[config.mk]
export PLATFORM = asap7
export DESIGN_NAME = wb_mem_arbiter_flat
export DESIGN_NICKNAME = d
export VERILOG_FILES = /design/src/rtl/wb_mem_arbiter_if.sv /design/src/rtl/wb_mem_arbiter.sv /design/src/flat_wrapper.sv
export SDC_FILE = /design/constraint.sdc
export NUM_CORES = 1
export LEC_CHECK = 0
export BUFFER_PORTS_ARGS = -buffer_cell BUFx4_ASAP7_75t_R
export CORE_ASPECT_RATIO = 1.25
export CORE_MARGIN = 2
export CORE_UTILIZATION = 28
export CORNER = WC
export CTS_CLUSTER_SIZE = 30
export DETAILED_ROUTE_END_ITERATION = 10
export PLACE_DENSITY = 0.83
export SLEW_MARGIN = 20
export SYNTH_ARGS = -nofsm -noshare
export SYNTH_HDL_FRONTEND = slang
export SYNTH_SLANG_ARGS = --single-unit
[constraint.sdc]
# times in ps, capacitances in fF
create_clock -name iClk -period 410 [get_ports iClk]
set_input_delay 61.5 -clock iClk [delete_from_list [all_inputs] [get_ports iClk]]
set_output_delay 61.5 -clock iClk [all_outputs]
set_load 0.5 [all_outputs]
[src/rtl/wb_mem_arbiter_if.sv]
// Wishbone point-to-point bus bundle shared by the arbiter's master-facing and slave-facing ports.
// The arbiter takes the slave modport on each requester side and the master modport toward memory.
interface wb_mem_arbiter_if #(
    parameter int unsigned ADDR_W = 32,
    parameter int unsigned DATA_W = 32
) ();

    logic              cyc;
    logic              stb;
    logic              we;
    logic [ADDR_W-1:0] addr;
    logic [DATA_W-1:0] wdata;
    logic [1:0]        width;
    logic [DATA_W-1:0] rdata;
    logic              ack;
    logic              err;

    modport master (
        output cyc, stb, we, addr, wdata, width,
        input  rdata, ack, err
    );

    modport slave (
        input  cyc, stb, we, addr, wdata, width,
        output rdata, ack, err
    );

endinterface

[src/rtl/wb_mem_arbiter.sv]
// Two-master round-robin Wishbone arbiter (m0 = fetch, m1 = data) in front of one memory port.
// Define WB_ARB_TIMEOUT_EN to abort granted beats that wait TIMEOUT cycles for ack.
module wb_mem_arbiter #(
    parameter int unsigned ADDR_W  = 32,
    parameter int unsigned DATA_W  = 32,
    parameter int unsigned TIMEOUT = 255
) (
    input  logic                   iClk,
    input  logic                   nRst,
    wb_mem_arbiter_if.slave        m0,
    wb_mem_arbiter_if.slave        m1,
    wb_mem_arbiter_if.master       s,
    output logic [1:0]             oGrant
);

    // Encoding doubles as the one-hot grant vector {m1,m0}.
    typedef enum logic [1:0] {
        StIdle = 2'b00,
        StG0   = 2'b01,
        StG1   = 2'b10
    } state_e;

    state_e state_q;
    logic   last_q;  // 0: m0 completed last, 1: m1 completed last
    logic   req0;
    logic   req1;
    logic   own_req;
    logic   owner;
    logic   tmo;

    assign req0  = m0.cyc & m0.stb;
    assign req1  = m1.cyc & m1.stb;
    assign owner = (state_q == StG1);

    always_comb begin
        own_req = 1'b0;
        unique case (state_q)
            StG0:    own_req = req0;
            StG1:    own_req = req1;
            default: own_req = 1'b0;
        endcase
    end

    // On contention the master that did not finish last wins.
    function automatic state_e pick(input logic r0, input logic r1, input logic lst);
        state_e nxt;
        if (r0 && r1) begin
            nxt = lst ? StG0 : StG1;
        end else if (r0) begin
            nxt = StG0;
        end else if (r1) begin
            nxt = StG1;
        end else begin
            nxt = StIdle;
        end
        return nxt;
    endfunction

`ifdef WB_ARB_TIMEOUT_EN
    localparam int unsigned CNT_W = ($clog2(TIMEOUT + 1) > 8) ? $clog2(TIMEOUT + 1) : 8;

    logic [CNT_W-1:0] tmo_cnt_q;

    always_ff @(posedge iClk or negedge nRst) begin
        if (!nRst) begin
            tmo_cnt_q <= '0;
        end else if (state_q == StIdle || s.ack || tmo) begin
            tmo_cnt_q <= '0;
        end else begin
            tmo_cnt_q <= tmo_cnt_q + 1'b1;
        end
    end

    assign tmo = (state_q != StIdle) && (tmo_cnt_q == CNT_W'(TIMEOUT));
`else
    assign tmo = 1'b0;
`endif

    always_ff @(posedge iClk or negedge nRst) begin
        if (!nRst) begin
            state_q <= StIdle;
            last_q  <= 1'b0;
        end else begin
            unique case (state_q)
                StIdle: begin
                    state_q <= pick(req0, req1, last_q);
                end
                StG0, StG1: begin
                    if (tmo || s.ack) begin
                        last_q  <= owner;
                        state_q <= pick(req0, req1, owner);
                    end else if (!own_req) begin
                        state_q <= StIdle;
                    end
                end
                default: begin
                    state_q <= StIdle;
                end
            endcase
        end
    end

    assign oGrant = state_q;

    // Slave mux and ack/err steering follow the registered grant only.
    always_comb begin
        s.cyc    = 1'b0;
        s.stb    = 1'b0;
        s.we     = 1'b0;
        s.addr   = '0;
        s.wdata  = '0;
        s.width  = 2'b00;
        m0.ack   = 1'b0;
        m0.err   = 1'b0;
        m1.ack   = 1'b0;
        m1.err   = 1'b0;
        m0.rdata = s.rdata;
        m1.rdata = s.rdata;
        unique case (state_q)
            StG0: begin
                s.cyc   = m0.cyc & ~tmo;
                s.stb   = m0.stb & ~tmo;
                s.we    = m0.we;
                s.addr  = m0.addr;
                s.wdata = m0.wdata;
                s.width = m0.width;
                m0.ack  = s.ack & ~tmo;
                m0.err  = tmo;
            end
            StG1: begin
                s.cyc   = m1.cyc & ~tmo;
                s.stb   = m1.stb & ~tmo;
                s.we    = m1.we;
                s.addr  = m1.addr;
                s.wdata = m1.wdata;
                s.width = m1.width;
                m1.ack  = s.ack & ~tmo;
                m1.err  = tmo;
            end
            default: begin
            end
        endcase
    end

endmodule
[src/flat_wrapper.sv]
// flat-port wrapper written by rule: the top's interface ports become plain ports
module wb_mem_arbiter_flat 
#(
    parameter int unsigned ADDR_W  = 32,
    parameter int unsigned DATA_W  = 32,
    parameter int unsigned TIMEOUT = 255
)
  (iClk, nRst, oGrant, m0_cyc, m0_stb, m0_we, m0_addr, m0_wdata, m0_width, m0_rdata, m0_ack, m0_err, m1_cyc, m1_stb, m1_we, m1_addr, m1_wdata, m1_width, m1_rdata, m1_ack, m1_err, s_cyc, s_stb, s_we, s_addr, s_wdata, s_width, s_rdata, s_ack, s_err);
  wb_mem_arbiter_if #(.ADDR_W(ADDR_W), .DATA_W(DATA_W)) m0_i ();
  wb_mem_arbiter_if #(.ADDR_W(ADDR_W), .DATA_W(DATA_W)) m1_i ();
  wb_mem_arbiter_if #(.ADDR_W(ADDR_W), .DATA_W(DATA_W)) s_i ();
  input  logic iClk;
  input  logic nRst;
  output logic [1:0] oGrant;
  input wire logic [$bits(m0_i.cyc)-1:0] m0_cyc;
  input wire logic [$bits(m0_i.stb)-1:0] m0_stb;
  input wire logic [$bits(m0_i.we)-1:0] m0_we;
  input wire logic [$bits(m0_i.addr)-1:0] m0_addr;
  input wire logic [$bits(m0_i.wdata)-1:0] m0_wdata;
  input wire logic [$bits(m0_i.width)-1:0] m0_width;
  output wire logic [$bits(m0_i.rdata)-1:0] m0_rdata;
  output wire logic [$bits(m0_i.ack)-1:0] m0_ack;
  output wire logic [$bits(m0_i.err)-1:0] m0_err;
  input wire logic [$bits(m1_i.cyc)-1:0] m1_cyc;
  input wire logic [$bits(m1_i.stb)-1:0] m1_stb;
  input wire logic [$bits(m1_i.we)-1:0] m1_we;
  input wire logic [$bits(m1_i.addr)-1:0] m1_addr;
  input wire logic [$bits(m1_i.wdata)-1:0] m1_wdata;
  input wire logic [$bits(m1_i.width)-1:0] m1_width;
  output wire logic [$bits(m1_i.rdata)-1:0] m1_rdata;
  output wire logic [$bits(m1_i.ack)-1:0] m1_ack;
  output wire logic [$bits(m1_i.err)-1:0] m1_err;
  output wire logic [$bits(s_i.cyc)-1:0] s_cyc;
  output wire logic [$bits(s_i.stb)-1:0] s_stb;
  output wire logic [$bits(s_i.we)-1:0] s_we;
  output wire logic [$bits(s_i.addr)-1:0] s_addr;
  output wire logic [$bits(s_i.wdata)-1:0] s_wdata;
  output wire logic [$bits(s_i.width)-1:0] s_width;
  input wire logic [$bits(s_i.rdata)-1:0] s_rdata;
  input wire logic [$bits(s_i.ack)-1:0] s_ack;
  input wire logic [$bits(s_i.err)-1:0] s_err;
  assign m0_i.cyc = m0_cyc;
  assign m0_i.stb = m0_stb;
  assign m0_i.we = m0_we;
  assign m0_i.addr = m0_addr;
  assign m0_i.wdata = m0_wdata;
  assign m0_i.width = m0_width;
  assign m0_rdata = m0_i.rdata;
  assign m0_ack = m0_i.ack;
  assign m0_err = m0_i.err;
  assign m1_i.cyc = m1_cyc;
  assign m1_i.stb = m1_stb;
  assign m1_i.we = m1_we;
  assign m1_i.addr = m1_addr;
  assign m1_i.wdata = m1_wdata;
  assign m1_i.width = m1_width;
  assign m1_rdata = m1_i.rdata;
  assign m1_ack = m1_i.ack;
  assign m1_err = m1_i.err;
  assign s_cyc = s_i.cyc;
  assign s_stb = s_i.stb;
  assign s_we = s_i.we;
  assign s_addr = s_i.addr;
  assign s_wdata = s_i.wdata;
  assign s_width = s_i.width;
  assign s_i.rdata = s_rdata;
  assign s_i.ack = s_ack;
  assign s_i.err = s_err;
  wb_mem_arbiter #(.ADDR_W(ADDR_W), .DATA_W(DATA_W), .TIMEOUT(TIMEOUT)) u_core (.iClk(iClk), .nRst(nRst), .m0(m0_i), .m1(m1_i), .s(s_i), .oGrant(oGrant));
endmodule
=== Word level (Yosys, flattened, before mapping) ===
Index checks and enable logic that the tools add are counted.

* Word-level logic and storage cells: 29
* Input bits: 174
* Flip-flop bits (word level): 3
* Output and inout port bits: 139

* Equal/unequal tests: 3
* Mux-type cells: 18
* Bitwise gates (word level): 2
* Reduce and logical (&&, ||, !) cells: 4

{| class="wikitable"
|+ Operator list
! kind !! count
|-
| $pmux 32 s2 || 2
|-
| $mux 2 || 8
|-
| $pmux 1 s2 || 4
|-
| $pmux 2 s2 || 2
|-
| $ne 3x3->1 const B || 1
|-
| $and 1x1->1 || 2
|-
| $eq 2x1->1 const B || 1
|-
| $eq 2x2->1 const B || 1
|-
| $logic_not 2->1 || 1
|-
| $mux 1 || 2
|-
| $reduce_and 2->1 || 1
|-
| $reduce_or 2->1 || 1
|-
| $logic_and 1x1->1 || 1
|}

=== Depth between registers and ports, before layout ===
Gate-level depths: netlist of run 1.

* Word-level depth: 6
* Gate-level depth with buffers: 5
* Gate-level depth less buffers: 4

=== Least setup slack after synthesis of run 1 ===
OpenSTA, ideal clock, no wires.

* Path kind: reg-to-output
* From: register u_core.state_q[1], in the netlist u_core.oGrant[1]
* To: output port s_wdata[22]
* Stages on the path, launching flop included: 5
* Buffers on the path: 2
* Data required time: 348.5 ps
* Path slack: 78.4 ps
* Arrival: 270.1 ps
* Path through: DFFASRHQNx1 AND2x4 BUFx6f BUFx12f AO22x2

* Word-level cells in the longest chain between the ends: 2
* Elaborated cells between the ends (all ways): 3
* Those cells by class: eq/ne: 2; mux: 1

{| class="wikitable"
|+ RTL lines
! element !! line !! text
|-
| start, declared || wb_mem_arbiter.sv:23 || <nowiki>state_e state_q;</nowiki>
|-
| start signal, assigned || wb_mem_arbiter.sv:81 || <nowiki>state_q <= StIdle;</nowiki>
|-
| start signal, assigned || wb_mem_arbiter.sv:86 || <nowiki>state_q <= pick(req0, req1, last_q);</nowiki>
|-
| start signal, assigned || wb_mem_arbiter.sv:91 || <nowiki>state_q <= pick(req0, req1, owner);</nowiki>
|-
| $eq 2x2->1 / $eq 2x1->1 (equally long branches) || wb_mem_arbiter.sv:119 || <nowiki>unique case (state_q)</nowiki>
|-
| $pmux 32 s2 * || wb_mem_arbiter.sv:119 ||
|-
| end, declared || flat_wrapper.sv:37 || <nowiki>output wire logic [$bits(s_i.wdata)-1:0] s_wdata;</nowiki>
|}

Every way passes the cells marked *; elsewhere a longest branch is shown, timed or not.

=== Final worst setup path of run 1 ===
* From: register u_core.state_q[1], in the netlist u_core.oGrant[1]
* To: output port s_wdata[25]

The elaborated chain is that of the path after synthesis.

==> results of run 1 <==
==> worst min-delay path by stage <==
stage,from,to,slack [ps],depth (start not counted)
2_1_floorplan,nRst,u_core.last_q,33,0
3_3_place_gp,nRst,u_core.oGrant[0],62,1
3_5_place_dp,nRst,u_core.last_q,62,1
4_1_cts,nRst,u_core.last_q,4,1
5_1_grt,nRst,u_core.last_q,1,1
6_report,nRst,u_core.last_q,5,1
==> where the power goes <==
group	internal (uW)	total, uW	switching [uW]
clock	7.57	11.5	3.90
combinational	77.8	108	29.6
sequential	6.60	7.57	0.964
total	92.0	127	34.5
==> flip-flops by register name (all words and copies together) (netlist names) <==
| register | flops |
|---|---|
| u_core.oGrant | 2 |
| u_core.last_q | 1 |
==> through the flow <==
step,worst slack [ps],util,hold WS (ps),setup TNS (ps)
6_report,5.29,0.650,4.71,0
4_1_cts,-7.59,0.584,3.54,-260
2_1_floorplan,78.4,-,33.3,0
3_3_place_gp,41.6,0.565,62.2,0
3_5_place_dp,40.5,0.565,61.9,0
5_1_grt,-6.91,0.650,1.29,-81.6
==> layer usage <==
| layer | vias up | wire length (um) |
|---|---|---|
| M5 | 38 | 175 |
| M1 | 924 | - |
| M6 | 0 | 19 |
| M3 | 268 | 453 |
| M7 | - | 0 |
| M4 | 185 | 185 |
| M2 | 1179 | 357 |
==> logic make-up after synthesis <==
logic type,Yosys count,share of synthesized area
buffers and inverters,86,0.334
AOI/OAI and AO/OA,76,0.550
DFF,3,0.0577
other,2,0.00444
and+or+nand+nor,9,0.0533
==> worst max-delay path: stages (launching register included) <==
cell and delay (ps):
DFFASRHQNx1 93, BUFx3 40, AND2x6 45, BUFx12f 34, AO22x2 39, BUFx4 39
==> cells in the final DEF (no fill, tap or decap), types with 2 or more instances in the layout <==
cell type	n
BUFx4	149
AO22x2	69
BUFx12f	10
BUFx4f	35
AND2x6	2
TIELOx1	2
BUFx3	2
BUFx2	8
TIEHIx1	3
NOR2x1	2
OA211x2	3
AND3x1	2
DFFASRHQNx1	3
BUFx6f	40
AND2x4	4
==> area by class of cell <==
cell class	count	area, um2	share of cell area
Tap cell	68	1.98	0.0446
Inverter	4	0.277	0.00623
Sequential cell	3	1.14	0.0256
Tie cell	5	0.219	0.00492
Multi-Input combinational cell	88	12.4	0.278
Clock buffer	4	0.292	0.00656
Timing Repair Buffer	240	28.2	0.634
==> what timing repair did <==
item / CTS / global route
cloned: 1 / 9
pin swaps: 1 / 33
setup buffers: 6 / 1
resized for setup: 6 / 133
endpoints found under the setup margin: 64 / 70
==> results by group, run 1 <==
Cells and area
  • # fillers: around 330
  • Final net count: roughly 520
  • Syn-to-layout area delta: 126%
  • Final Non-Filler Cells: 412
  • Share of layout cells above drive strength 1: 0.953
  • Post-layout instance area: 44.5 um2
  • Antenna Cells: 0

STA
  • Fin crit share: 0.987
  • Fmax: 2470 MHz
  • Clk_skew: ~3.0 ps
  • Fin crit period: 405 ps
  • Final count of pins violating max slew: 0
  • Final setup fails: 0
  • Max-slew headroom: 0.803
  • Least-Margin Pin Slew: 63.0 ps
  • RSZ-0062 raised after global routing: true
  • Final hold vios: 0

Synthesis
  • Post-synth ARST share: 1.00
  • Post-synth top cells: BUFx2 (78), AO22x2 (69), DFFASRHQNx1 (3), OA211x2 (3)
  • Count leader, synth: BUFx2
  • Seq cells post-synth: 3
  • Post-synthesis cell type count: 22
  • Synthesis Warnings: 1
  • Cell taking the most area after synthesis: AO22x2
  • Cells after synthesis: 176
  • Cell Area, Synth: 19.7 um2
  • Top_reg_cell synth: DFFASRHQNx1
  • Synth top area cells: AO22x2 (51%), BUFx2 (29%), DFFASRHQNx1 (5.8%), OA211x2 (1.8%), AND2x4 (1.5%)
  • Register area share after synthesis: 0.0577
  • Synthesized area per cell: 0.112 um2
  • Yosys top cell area share: 0.510

CTS
  • CTS clk-pin slew, worst paths: 17 ps
  • CTS Buf Count: 3
  • Later-pin clock latency in the skew report: 52 ps
  • Max H-tree Level: 1
  • CTS Hold Buffers Added: 0
  • CTS tree: done
  • CTS root buffer: BUFx2
  • Max Buffers Root-to-Sink: 2
  • Clock sinks: 3

Placed design
  • RD Place Congestion: 0.573
  • Post-DP HPWL: 969 um
  • Placed cell areas: 38.7 um2
  • I/O Buffers: 213
  • Cell count after placement: 391

Setup path
  • Critical R2R Launch: u_core.oGrant[1]
  • Startpoint Class: register
  • Crit end category: output pin
  • Req. time, crit path: 349 ps
  • Worst reg2reg path depth: 6
  • Critical Path Fanout Max: 11
  • Reg-to-Reg End: u_core.oGrant[1]
  • Internal reg-to-reg setup slack: 80 ps
  • Launch point of the worst path: u_core.oGrant[1]
  • Crit Path Category: reg2out
  • Crit path DAT: 343 ps
  • Crit path capture: s_wdata[25]

Global route
  • Routing usage on M3: 0.128
  • GRT Total Usage: 0.0815
  • M2 usage: 0.131
  • Overflow after GRT: 0
  • M4 Use GR: 0.0703
  • Global-route wire length before repair: about 1600 um
  • Global route hottest layer: M2
  • Pin count of the biggest net entering global routing: 23
  • Vias in the first global route: ~2500

Floorplanning
  • IO Pins: 313
  • Starting density of the core: 0.288
  • Die Height: approximately 13 um
  • Full die area: between 150 and 200 um2
  • Row count: 34
  • DIE WIDTH: 11.5 um
  • Core Region: 68.4 um2

Route
  • Drt wl/cell: 2.89 um
  • Routed Antenna Nets: 0
  • DRC: 0
  • Total wire length: between 1000 and 1500 um
  • DRT Pass-1 Iters: 3
  • DR iter-0 viols: 51
  • Vias per cell: 6.30
  • Total number of vias: 2594

Power and ir drop
  • Maximum VDD drop: 0.000603 V
  • Leak pwr: 0.864 uW
  • Tot Pwr: 127 uW
  • Power Density: 2860 nW/um2

Flow run
  • Max Cap Viol: 0

Min path
  • Hold crit path type: in2async

Run status
  • Outcome: finished clean
(Power assumes the default switching activity.)
==> run 2: changes to the inputs <==
==> constraint.sdc (replaced) <==
# times in ps, capacitances in fF
create_clock -name iClk -period 410 [get_ports iClk]
set_input_delay 123 -clock iClk [delete_from_list [all_inputs] [get_ports iClk]]
set_output_delay 123 -clock iClk [all_outputs]
set_load 0.5 [all_outputs]
==> run 2 against run 1 <==
Against the previous run: the flow now finishes with violations (negative setup slack); design area rose by 3.2%; non-clock buffer count rose by 5; total power rose by 3.7%; first-iteration DRC count fell by 39%; combinational power rose by 5%; count of clock-buffer cells in the layout did not move; register-to-register slack got worse by 11 ps; utilization rose by 2.1 points; largest power group unchanged.
==> results by group, run 2 (synthesis results as in run 1) <==
Run status
  • Outcome: complete, but fails checks
  • Failing checks: negative setup slack

Power and ir drop
  • Maximum VDD drop: 0.000667 V
  • Tot Pwr: ~130 uW
  • Power Density: roughly 2900 nW/um2
  • Leak pwr: between 0.9 and 1 uW

Setup path
  • Critical R2R Launch: u_core.oGrant[1]
  • Worst reg2reg path depth: 6
  • Reg-to-Reg End: u_core.oGrant[1]
  • Critical Path Fanout Max: 10
  • Startpoint Class: register
  • Crit end category: output pin
  • Crit Path Category: reg2out
  • Crit path DAT: 342 ps
  • Req. time, crit path: ~290 ps
  • Internal reg-to-reg setup slack: 69 ps

Floorplanning
  • Die Height: 13.4 um
  • Row count: 34
  • DIE WIDTH: 11.5 um
  • IO Pins: 313
  • Full die area: 154 um2
  • Starting density of the core: 0.288
  • Core Region: 68.4 um2

Placed design
  • Placed cell areas: 39.0 um2
  • I/O Buffers: 213
  • RD Place Congestion: 0.574
  • Post-DP HPWL: 984 um

Cells and area
  • Max FFs per register: 2
  • Share of layout cells above drive strength 1: 0.957
  • Final net count: between 500 and 600
  • Syn-to-layout area delta: 133%
  • # fillers: approximately 300
  • Commonest non-fill, non-tap cell in the layout: BUFx4
  • Antenna Cells: 0
  • Register Area: roughly 1.1 um2
  • Most frequent cells in the layout: BUFx4 (143), BUFx6f (71), AO22x2 (69)
  • Post-layout instance area: roughly 46 um2
  • Combined area of the multi-input logic cells: 12.3 um2

STA
  • Least-Margin Pin Slew: 62.7 ps
  • Clk_skew: 1.85 ps
  • Final hold vios: 0
  • Final count of pins violating max slew: 0
  • RSZ-0062 raised after global routing: true
  • Fmax: 2150 MHz
  • Setup TNS: -3647 ps
  • Fin crit period: about 470 ps
  • Setup ws final: -55.2 ps
  • Max-slew headroom: 0.804
  • Final setup fails: 72
  • Fin crit share: 1.13

CTS
  • CTS tree: done
  • Later-pin clock latency in the skew report: 50 ps
  • Clock sinks: 3
  • CTS Hold Buffers Added: 0
  • CTS clk-pin slew, worst paths: roughly 14 ps
  • CTS root buffer: BUFx2
  • Max Buffers Root-to-Sink: 2
  • Max H-tree Level: 1
  • CTS Buf Count: 3

Route
  • Vias per cell: around 6.2
  • DRC: 0
  • DR iter-0 viols: 31
  • Routed Antenna Nets: 0
  • Total number of vias: 2582
  • Total wire length: 1170 um
  • DRT Pass-1 Iters: 3
  • Drt wl/cell: 2.82 um

Global route
  • Vias in the first global route: around 2600
  • GRT Total Usage: 0.0845
  • Global-route wire length before repair: 1630 um
  • Overflow after GRT: 0
  • Pin count of the biggest net entering global routing: 15

Flow run
  • Max Cap Viol: 0

Min path
  • Hold crit path type: in2async
## run 2: cell types whose count changed in the layout (fill, tap and decap cells not counted), sizes merged
cell and change:
AND2 -1, BUF +5
## run 2: through the flow
step                setup slack [ps]   util  hold slack, ps  std cells
global placement               -6.25  0.571            87.4        395
global route                   -68.1  0.671            67.2        416
floorplan                       16.9      -            84.1        179
detailed placement             -8.81  0.571            88.7        395
finish                         -55.2  0.671            69.8        416
CTS                            -63.5  0.649            69.3        414
## run 2: critical path, cell delays in order, from the launching register on
cell         delay [ps]
DFFASRHQNx1          99
BUFx3                41
INVx3                14
AND2x6               45
BUFx12f              33
AO22x2               34
BUFx6f               23
## run 2: report_power, final
| part | internal [uW] | switching [uW] |
|---|---|---|
| sequential | 6.60 | 1.10 |
| clock | 7.56 | 3.37 |
| combinational | 82.6 | 29.9 |
## run 2: layout make-up
type / count / share of cell area
clock buffer: 4 / 0.00635
inverter: 4 / 0.00603
multi-input combinational: 87 / 0.269
sequential: 3 / 0.0248
tap: 68 / 0.0432
tie: 5 / 0.00476
timing repair buffer: 245 / 0.646
## run 2: metal layers
layer | vias up | GRT usage | routed length (um)
M6 | 2 | 0.0146 | 18
M5 | 35 | 0.0726 | 184
M3 | 268 | 0.135 | 436
M4 | 187 | 0.0693 | 190
M2 | 1159 | 0.140 | 343
M7 | - | 0 | 0
M1 | 931 | - | -
## run 2: how the worst max path moves through the flow
stage                                start  slack, ps  cells past startpoint     endpoint
after floorplan           u_core.oGrant[1]         17                      4  s_wdata[22]
after global placement    u_core.oGrant[1]         -6                      4    s_addr[3]
after detailed placement  u_core.oGrant[1]         -9                      4   s_wdata[2]
after CTS                 u_core.oGrant[1]        -64                      6        s_cyc
after global routing      u_core.oGrant[0]        -68                      6    s_addr[5]
final                     u_core.oGrant[0]        -55                      6    s_addr[5]
## run 2: timing repair
action,4_1_cts,5_1_grt
endpoints found under the setup margin,71,72
setup buffers,9,1
gates resized for setup,126,48
pin swaps,8,5
gates cloned,7,1
==> run 3: changes to the inputs <==
- ABC_CLOCK_PERIOD_IN_PS: default -> 410
- CORE_AREA: default -> 1 1 9.8 10
- CORE_ASPECT_RATIO: 1.25 -> default
- CORE_MARGIN: 2 -> default
- CORE_UTILIZATION: 28 -> default
- CTS_BUF_LIST: default -> BUFx16f_ASAP7_75t_R
- DIE_AREA: default -> 0 0 10.8 11
- PLACE_DENSITY: 0.83 -> 0.78
==> run 3 against run 2 <==
Against the previous run: the run still ends with negative setup slack unresolved; design area down 0.98%; sequential cell count stayed put; clock skew decreased by 0.77 ps; die area shrank 23%; final cell count shrank 0.96%; via count up 0.58%; fmax increased by 2.1%; register-to-register slack gained 11 ps; critical path type unchanged.
==> results by group, run 3 (synthesis results as in run 1) <==
Run status
  • Outcome: complete, but fails checks
  • Failing checks: negative setup slack

Route
  • Routed wl M4: 139 um
  • WL M2: 313 um
  • M3 WL: 401 um
  • Drt wl/cell: 2.42 um
  • DRT Pass-1 Iters: 2
  • Total wire length: ~1000 um
  • DR iter-0 viols: 48
  • Routed Antenna Nets: 0
  • DRC: 0
  • Total number of vias: 2597
  • Vias per cell: roughly 6.3

CTS
  • CTS Buf Count: 3
  • Clock sinks: 3
  • Max H-tree Level: 1
  • CTS Hold Buffers Added: 0
  • Max Buffers Root-to-Sink: 2
  • CTS clk-pin slew, worst paths: about 9.5 ps
  • CTS tree: done
  • Later-pin clock latency in the skew report: 47 ps
  • CTS root buffer: BUFx16f

Setup path
  • Reg-to-Reg End: u_core.oGrant[1]
  • Worst reg2reg path depth: 6
  • Startpoint Class: register
  • Critical R2R Launch: u_core.oGrant[1]
  • Req. time, crit path: approximately 290 ps
  • Crit end category: output pin
  • Crit Path Category: reg2out
  • Crit path DAT: 333 ps
  • Critical Path Fanout Max: 9
  • Internal reg-to-reg setup slack: roughly 80 ps

Cells and area
  • # fillers: 378
  • Share of layout cells above drive strength 1: 0.954
  • Antenna Cells: 0
  • Most frequent cells in the layout: BUFx4 (153), AO22x2 (69), BUFx6f (66)
  • Syn-to-layout area delta: 131%
  • Max FFs per register: 2
  • Commonest non-fill, non-tap cell in the layout: BUFx4
  • Register Area: between 1 and 1.5 um2
  • Combined area of the multi-input logic cells: 12.3 um2
  • Final net count: about 520

Power and ir drop
  • Tot Pwr: 163 uW
  • Leak pwr: 0.907 uW
  • Maximum VDD drop: ~0.0020 V
  • Power Density: 3590 nW/um2

Placed design
  • I/O Buffers: 213
  • Post-DP HPWL: 780 um
  • RD Place Congestion: around 0.57

Min path
  • Hold crit path type: in2async

Floorplanning
  • Core Region: 77.9 um2
  • Full die area: roughly 120 um2
  • IO Pins: 313
  • DIE WIDTH: 10.8 um
  • Row count: 33
  • Die Height: 11 um
  • Starting density of the core: 0.253

Flow run
  • Max Cap Viol: 0

STA
  • Max-slew headroom: 0.803
  • Setup ws final: -45.5 ps
  • Final count of pins violating max slew: 0
  • Fin crit period: approximately 460 ps
  • Final hold vios: 0
  • Clk_skew: 1.08 ps
  • Fmax: 2200 MHz
  • Final hold slack: 73.5 ps
  • Fin crit share: 1.11
  • Final setup fails: 70
  • RSZ-0062 raised after global routing: true
  • Least-Margin Pin Slew: 62.9 ps

Global route
  • GRT Total Usage: 0.0956
  • Pin count of the biggest net entering global routing: 23
  • Global-route wire length before repair: roughly 1400 um
  • Overflow after GRT: 0
  • Vias in the first global route: about 2700
## run 3: cell count changes in the layout (fill, tap and decap cells not counted), sizes merged
cell / previous run / this run
INV: 4 / 5
BUF: 249 / 246
## run 3: worst max-delay path by stage
stage | from | end | slack (ps) | cells past startpoint
2_1_floorplan | u_core.oGrant[1] | s_wdata[22] | 17 | 4
3_3_place_gp | u_core.oGrant[1] | s_wdata[27] | -13 | 4
3_5_place_dp | u_core.oGrant[1] | s_wdata[24] | -14 | 4
4_1_cts | u_core.oGrant[1] | s_cyc | -48 | 6
5_1_grt | u_core.oGrant[1] | s_addr[0] | -55 | 6
6_report | u_core.oGrant[0] | s_addr[29] | -46 | 6
## run 3: critical path: stages, from the launching register on
cell and delay, ps:
DFFASRHQNx1 83, BUFx3 35, INVx4 13, AND2x6 41
BUFx6f 33, AO22x2 40, BUFx4 39
## run 3: area by class of cell
| type | instances | area share |
|---|---|---|
| inverters | 4 | 0.00641 |
| multi-input cells | 87 | 0.271 |
| flip-flops and latches | 3 | 0.0250 |
| repair buffers | 243 | 0.628 |
| tie cells | 5 | 0.00481 |
| clock inverters | 1 | 0.000962 |
| well taps | 66 | 0.0423 |
| clock buffers | 3 | 0.0212 |
## run 3: per-layer routing
| layer | part of all wire | GRT usage | vias to the layer above |
|---|---|---|---|
| M1 | - | - | 927 |
| M2 | 0.31 | 0.192 | 1176 |
| M3 | 0.40 | 0.164 | 253 |
| M4 | 0.14 | 0.0424 | 195 |
| M5 | 0.12 | 0.0633 | 44 |
| M6 | 0.022 | 0.0242 | 2 |
| M7 | 0 | 0 | - |
## run 3: timing repair
item	4_1_cts	5_1_grt
setup buffers	8	1
endpoints found under the setup margin	71	72
pin swaps	10	5
resized for setup	115	45
cloned	6	1
## run 3: stage by stage
step / std cells / area [um2] / setup WS [ps] / util / setup TNS (ps)
6_report: 412 / 45.5 / -45.5 / 0.583 / -2616
5_1_grt: 412 / 45.5 / -55.0 / 0.583 / -3292
4_1_cts: 412 / 44.3 / -47.8 / 0.568 / -2685
3_5_place_dp: 394 / 38.9 / -14.3 / 0.499 / -630
3_3_place_gp: 394 / 38.9 / -13.1 / 0.499 / -574
2_1_floorplan: 179 / 19.8 / 16.9 / - / 0
## run 3: power breakdown
group          leakage, uW  switching [uW]  internal [uW]
sequential         0.00667           0.962           6.62
clock               0.0216            6.96           39.6
combinational        0.878            29.0           79.3
